[config.mk]
export PLATFORM = ihp-sg13g2
export DESIGN_NAME = feature_read_ctrl_flat
export DESIGN_NICKNAME = d
export VERILOG_FILES = /design/src/rtl/feature_read_ctrl_pkg.sv /design/src/rtl/feature_read_ctrl_if.sv /design/src/rtl/feature_read_ctrl_raster_counter.sv /design/src/rtl/feature_read_ctrl.sv /design/src/flat_wrapper.sv
export SDC_FILE = /design/constraint.sdc
export NUM_CORES = 1
export LEC_CHECK = 0
export BUFFER_PORTS_ARGS = -buffer_cell sg13g2_buf_4
export CORE_MARGIN = 24
export CORE_UTILIZATION = 25
export DETAILED_ROUTE_END_ITERATION = 8
export PLACE_DENSITY = 0.4
export SLEW_MARGIN = 20
export SYNTH_ARGS = -nofsm -noshare
export SYNTH_HDL_FRONTEND = slang
export SYNTH_HIERARCHICAL = 1
export SYNTH_SLANG_ARGS = --single-unit
[constraint.sdc]
create_clock -name clk -period 1.8 [get_ports clk]
set_input_delay 0.09 -clock clk [delete_from_list [all_inputs] [get_ports clk]]
set_output_delay 0.09 -clock clk [all_outputs]
set_load 0.02 [all_outputs]
[src/rtl/feature_read_ctrl_pkg.sv]
// Shared constants and types for the feature-map read path.
// Used by the feature FIFO, the read controller and the conv engine.
package feature_read_ctrl_pkg;

    localparam int IMG_W  = 27;
    localparam int IMG_H  = 27;
    localparam int DATA_W = 8;
    localparam int CW     = $clog2(IMG_W);
    localparam int RW     = $clog2(IMG_H);

    typedef enum logic [1:0] {
        IDLE = 2'd0,
        RUN  = 2'd1,
        FIN  = 2'd2
    } state_e;

endpackage

[src/rtl/feature_read_ctrl_if.sv]
// FIFO-side and conv-side stream signals of the feature read controller.
// master: the controller (pops the FIFO, drives the beat stream).
// slave : the environment (FIFO head word and downstream ready).
interface feature_read_ctrl_if;
    import feature_read_ctrl_pkg::*;

    logic              fifo_valid;
    logic [DATA_W-1:0] fifo_data;
    logic              fifo_rd_en;

    logic              m_valid;
    logic              m_ready;
    logic [DATA_W-1:0] m_data;
    logic [CW-1:0]     m_col;
    logic [RW-1:0]     m_row;
    logic              m_eol;
    logic              m_last;

    modport master (
        input  fifo_valid, fifo_data, m_ready,
        output fifo_rd_en, m_valid, m_data, m_col, m_row, m_eol, m_last
    );

    modport slave (
        output fifo_valid, fifo_data, m_ready,
        input  fifo_rd_en, m_valid, m_data, m_col, m_row, m_eol, m_last
    );

endinterface

[src/rtl/feature_read_ctrl_raster_counter.sv]
// Raster-order column/row counter. Column wraps at W-1 and bumps the row;
// the row wraps only after the last position of the frame.
module raster_counter #(
    parameter int W = 27,
    parameter int H = 27,
    localparam int CW = $clog2(W),
    localparam int RW = $clog2(H)
) (
    input  logic          clk,
    input  logic          rst,
    input  logic          clr_i,
    input  logic          inc_i,
    output logic [CW-1:0] col_o,
    output logic [RW-1:0] row_o,
    output logic          eol_o,
    output logic          last_o
);

    logic [CW-1:0] col_q;
    logic [RW-1:0] row_q;

    assign eol_o  = (col_q == CW'(W - 1));
    assign last_o = eol_o && (row_q == RW'(H - 1));
    assign col_o  = col_q;
    assign row_o  = row_q;

    // Advance one raster position per increment; clear takes priority.
    always_ff @(posedge clk) begin
        if (rst || clr_i) begin
            col_q <= '0;
            row_q <= '0;
        end else if (inc_i) begin
            if (eol_o) begin
                col_q <= '0;
                row_q <= last_o ? '0 : row_q + 1'b1;
            end else begin
                col_q <= col_q + 1'b1;
            end
        end
    end

endmodule

[src/rtl/feature_read_ctrl.sv]
// Reads one full IMG_W x IMG_H frame from the FWFT feature FIFO into the
// conv datapath, tagging each beat with row/col, end-of-row and end-of-frame.
//
//   state | meaning
//   IDLE  | waiting for start
//   RUN   | popping FIFO and presenting beats downstream
//   FIN   | last beat accepted; done pulses for this one cycle
module feature_read_ctrl
    import feature_read_ctrl_pkg::*;
(
    input  logic                clk,
    input  logic                rst,
    input  logic                start_i,
    output logic                busy_o,
    output logic                done_o,
    feature_read_ctrl_if.master bus
);

    state_e            state_q;
    logic              busy_q;
    logic              done_q;
    logic              all_popped_q;

    logic              m_valid_q;
    logic [DATA_W-1:0] m_data_q;
    logic [CW-1:0]     m_col_q;
    logic [RW-1:0]     m_row_q;
    logic              m_eol_q;
    logic              m_last_q;

    logic              load;
    logic              accept;
    logic              clr;
    logic [CW-1:0]     cnt_col;
    logic [RW-1:0]     cnt_row;
    logic              cnt_eol;
    logic              cnt_last;

    // A pop needs a head word, frame budget left, and room in the output
    // register (empty, or being drained this same cycle). Reset blocks pops
    // immediately so an abandoned frame never consumes another word.
    assign load   = !rst && (state_q == RUN) && bus.fifo_valid && !all_popped_q
                    && (!m_valid_q || bus.m_ready);
    assign accept = m_valid_q && bus.m_ready;
    assign clr    = (state_q == IDLE) && start_i;

    raster_counter #(
        .W (IMG_W),
        .H (IMG_H)
    ) u_raster (
        .clk    (clk),
        .rst    (rst),
        .clr_i  (clr),
        .inc_i  (load),
        .col_o  (cnt_col),
        .row_o  (cnt_row),
        .eol_o  (cnt_eol),
        .last_o (cnt_last)
    );

    // Frame sequencing with registered busy/done.
    always_ff @(posedge clk) begin
        if (rst) begin
            state_q <= IDLE;
            busy_q  <= 1'b0;
            done_q  <= 1'b0;
        end else begin
            case (state_q)
                IDLE: begin
                    done_q <= 1'b0;
                    if (start_i) begin
                        state_q <= RUN;
                        busy_q  <= 1'b1;
                    end
                end
                RUN: begin
                    if (accept && m_last_q) begin
                        state_q <= FIN;
                        busy_q  <= 1'b0;
                        done_q  <= 1'b1;
                    end
                end
                FIN: begin
                    state_q <= IDLE;
                    done_q  <= 1'b0;
                end
                default: begin
                    state_q <= IDLE;
                    busy_q  <= 1'b0;
                    done_q  <= 1'b0;
                end
            endcase
        end
    end

    // Output beat register: load on pop, drop valid when drained without refill.
    always_ff @(posedge clk) begin
        if (rst) begin
            m_valid_q    <= 1'b0;
            m_data_q     <= '0;
            m_col_q      <= '0;
            m_row_q      <= '0;
            m_eol_q      <= 1'b0;
            m_last_q     <= 1'b0;
            all_popped_q <= 1'b0;
        end else begin
            if (clr) begin
                all_popped_q <= 1'b0;
            end
            if (load) begin
                m_valid_q <= 1'b1;
                m_data_q  <= bus.fifo_data;
                m_col_q   <= cnt_col;
                m_row_q   <= cnt_row;
                m_eol_q   <= cnt_eol;
                m_last_q  <= cnt_last;
                if (cnt_last) begin
                    all_popped_q <= 1'b1;
                end
            end else if (accept) begin
                m_valid_q <= 1'b0;
            end
        end
    end

    assign bus.fifo_rd_en = load;
    assign bus.m_valid    = m_valid_q;
    assign bus.m_data     = m_data_q;
    assign bus.m_col      = m_col_q;
    assign bus.m_row      = m_row_q;
    assign bus.m_eol      = m_eol_q;
    assign bus.m_last     = m_last_q;
    assign busy_o         = busy_q;
    assign done_o         = done_q;

endmodule

[src/flat_wrapper.sv]
// flat-port wrapper written by rule: the top's interface ports become plain ports
module feature_read_ctrl_flat import feature_read_ctrl_pkg::*;
  (clk, rst, start_i, busy_o, done_o, bus_fifo_valid, bus_fifo_data, bus_m_ready, bus_fifo_rd_en, bus_m_valid, bus_m_data, bus_m_col, bus_m_row, bus_m_eol, bus_m_last);
  feature_read_ctrl_if bus_i ();
  input  logic clk;
  input  logic rst;
  input  logic start_i;
  output logic busy_o;
  output logic done_o;
  input wire logic [$bits(bus_i.fifo_valid)-1:0] bus_fifo_valid;
  input wire logic [$bits(bus_i.fifo_data)-1:0] bus_fifo_data;
  input wire logic [$bits(bus_i.m_ready)-1:0] bus_m_ready;
  output wire logic [$bits(bus_i.fifo_rd_en)-1:0] bus_fifo_rd_en;
  output wire logic [$bits(bus_i.m_valid)-1:0] bus_m_valid;
  output wire logic [$bits(bus_i.m_data)-1:0] bus_m_data;
  output wire logic [$bits(bus_i.m_col)-1:0] bus_m_col;
  output wire logic [$bits(bus_i.m_row)-1:0] bus_m_row;
  output wire logic [$bits(bus_i.m_eol)-1:0] bus_m_eol;
  output wire logic [$bits(bus_i.m_last)-1:0] bus_m_last;
  assign bus_i.fifo_valid = bus_fifo_valid;
  assign bus_i.fifo_data = bus_fifo_data;
  assign bus_i.m_ready = bus_m_ready;
  assign bus_fifo_rd_en = bus_i.fifo_rd_en;
  assign bus_m_valid = bus_i.m_valid;
  assign bus_m_data = bus_i.m_data;
  assign bus_m_col = bus_i.m_col;
  assign bus_m_row = bus_i.m_row;
  assign bus_m_eol = bus_i.m_eol;
  assign bus_m_last = bus_i.m_last;
  feature_read_ctrl u_core (.clk(clk), .rst(rst), .start_i(start_i), .busy_o(busy_o), .done_o(done_o), .bus(bus_i));
endmodule
==> flow_summary.ini <==
[status]
status = finished clean

[sta]
report.final.slew_viol_count = 0
tightest_slew_ns = 0.297
fin_tns_setup_ns = 0
rsz0062_at_grt = false
drv_fanout = 0
layout_worst_path_cycle_share = 0.735
setup_viol = 0
fin_crit_ns = 1.32
fmax_ghz = 0.755
final_hold_viol_count = 0
final.setup_skew_ns = 0.00515
slew-limit-headroom = 0.882

[power_and_ir_drop]
leakagePower_nw = 539
power_frac_clock = 0.246
finalPower_mw = 1.57
swShare = 0.154
power.density_nw_per_um2 = 392
vdd_ir_drop_max_mv = 5.60
comb_power_share = 0.052
seqPwrFrac = 0.702
intPower_mw = 1.33
p_sw_mw = 0.241

[drt]
via_per_inst = 5.06
drt-initial-drc-count = 61
vias = 1229
postRouteAntennaNets = 0
wl_per_cell_um = 23.4
drcViolationCount = 0
drtPass1Iterations = 4
wl_um = 5690

[finish]
fin_cells = 243
final.fill_count = 823
nets = 254
drive_gt1_frac = 0.193
fin_util = 0.323
n_antenna_cell = 0
syn_to_final_growth_pct = 25.0
design_area_um2 = 4000

[grt]
grt_max_degree = 9
antenna_found_initial = 0
grt.overflow.total = 0
grt_pass1_wl_um = 8890
grt_util_all_layers = 0.0323
grt_pass1_vias = 1330

[placed_design]
io_buffers = 36
dpl.hpwl_um = 4430
gp_congestion = 0.488
dpl.cell_count = 230
dpl-instance-area_um2 = 3850

[run]
maxCapViolCount = 0

[synth]
yosys_warnings = 5
syn_inst = 162
synth_area_um2 = 3200
yosys_register_bits = 36
syn_area_per_cell_um2 = 19.7
ys_seq_area_frac = 0.551
ys_types = 29

[floorplanning]
fp.dieW_um = 161
io_pins = 37
core_area_um2 = 12400
tap_cells = 0
initial_core_util = 0.259
die_height_um = 161
rows = 29
die-area_um2 = 26000

[worst_setup_path]
cp_cell_sequence = nor2_2, nand4_1, inv_1, nand4_1, nor4_2, a21o_1, a21oi_1
worstPathMaxFanout = 7
worstPathRequired_ns = 1.91
cp_common_cell = nand4_1
start_kind = register
path_buf_inv = 1
critPathArrivalTime_ns = 1.43
slowest_delay_ns = 0.21
crit_family = simple AND/OR/NAND/NOR gates
criticalPathCategory = reg -> reg
endpoint_kind = register
worst_path_max_delay_cell = dfrbpq_1

[clock_tree]
cts_tree = done
cts_made_buffers = 9
clockRootBuffer = buf_4
ctsResizeCount = 0
clk_pin_slew_ns = 0.04
postCtsSetupRepairBufs = 0
cts.hold.buffers_added = 0
cts.sinks = 36
clockBufferDepth = 2
insertion_delay_ns = 0.23
htreeDepth = 3

[hold_path]
hold_path_class = in -> reg
[logic make-up (layout without fill, tap and decap cells)]
logic type                Yosys count  after routing  share of synthesized area
buffers and inverters              19             66                     0.0709
DFF                                36             36                      0.551
xor gates and xnor gates            6              6                     0.0272
AOI/OAI and AO/OA                  15             15                     0.0459
and+or+nand+nor                    64             64                      0.187
muxes                              20             20                      0.113
other                               2             36                    0.00454
[per-layer routing]
layer	part of all wire	wire length [µm]	vias to the layer above	GRT usage
Metal3	0.45	2570	2	0.0531
Metal5	0	0	-	0
Metal1	-	-	695	-
Metal2	0.55	3110	532	0.0787
Metal4	0.0011	6	0	0
[flip-flops by register name (all words and copies together), names as in the netlist, 2 cells and up]
name                   cells
u_core/u_raster/row_o      5
u_core/bus.m_col           5
u_core/state_q             2
u_core/u_raster/col_o      5
u_core/bus.m_data          8
u_core/bus.m_row           5
[final timing paths]
check,start,to,slack [ns],cells after the start
max,u_core/state_q[1]$_SDFFE_PP0P_,u_core/u_raster/row_o[4]$_SDFFE_PP0P_,0.48,7
min,rst,u_core/busy_o$_SDFFE_PP0P_,0.03,2
max reg2reg,u_core/state_q[1]$_SDFFE_PP0P_,u_core/u_raster/row_o[4]$_SDFFE_PP0P_,0.48,7
min reg2reg,u_core/done_o$_SDFFE_PP0P_,u_core/done_o$_SDFFE_PP0P_,0.29,2
[power by group through the flow]
stage / Clock, mW / Combinational (mW) / Sequential, mW
5_1_grt: 0.438 / 0.0912 / 1.10
6_report: 0.386 / 0.0818 / 1.10
3_3_place_gp: 0 / 0.0843 / 1.11
4_1_cts: 0.403 / 0.0838 / 1.10
3_5_place_dp: 0 / 0.0835 / 1.11
2_1_floorplan: 0 / 0.0494 / 1.12
[placed cells by master, fill, tap and decap left out, drive strengths merged]
cell    count
nand4       4
or2         3
o21ai       6
nor2        9
xor2        1
a221oi      1
inv        14
and3        1
tiehi      36
a21o        1
a22oi       1
nand3       3
a21oi       6
nor2b      23
and2        2
nand2       4
nand2b      5
nand3b      2
mux2       20
nor3        4
nor4        4
dfrbpq     36
xnor2       5
buf        52
[worst reg2reg max path, delay by kind of cell (launching register included)]
family | cells | stage delay, ns
simple gates | 4 | 0.61
compound gates | 2 | 0.21
flops | 1 | 0.21
buf+inv | 1 | 0.17
[layout make-up]
class | instances | area (µm²) | area share
Clock buffer | 9 | 131 | 0.0327
Clock inverter | 4 | 21.8 | 0.00544
Inverter | 10 | 54.4 | 0.0136
Multi-Input combinational cell | 105 | 1190 | 0.299
Sequential cell | 36 | 1760 | 0.441
Tie cell | 36 | 261 | 0.0653
Timing Repair Buffer | 43 | 573 | 0.143
[cells in the mapped netlist, drive strengths merged]
master	instances	area, µm²
nor2b	23	209
or2	3	27.2
xor2	1	14.5
buf	9	172
nand3	3	27.2
and2	2	18.1
and3	1	12.7
nand2	4	29.0
nand4	4	43.5
inv	10	54.4
a21o	1	12.7
o21ai	6	54.4
mux2	20	363
nor3	4	36.3
nand3b	2	25.4
xnor2	5	72.6
a22oi	1	10.8
dfrbpq	36	1760
nand2b	5	45.4
tiehi	2	14.5
a221oi	1	14.5
nor2	9	68.9
a21oi	6	54.4
nor4	4	54.4
[through the flow]
| step | hold WS (ns) | worst slack (ns) |
|---|---|---|
| detailed placement | 0.261 | 0.489 |
| CTS | 0.0139 | 0.473 |
| floorplan | 0.219 | 0.426 |
| finish | 0.0279 | 0.476 |
| global route | 0.00449 | 0.346 |
| global placement | 0.262 | 0.483 |
No activity file was read; power rests on OpenSTA's default activity.
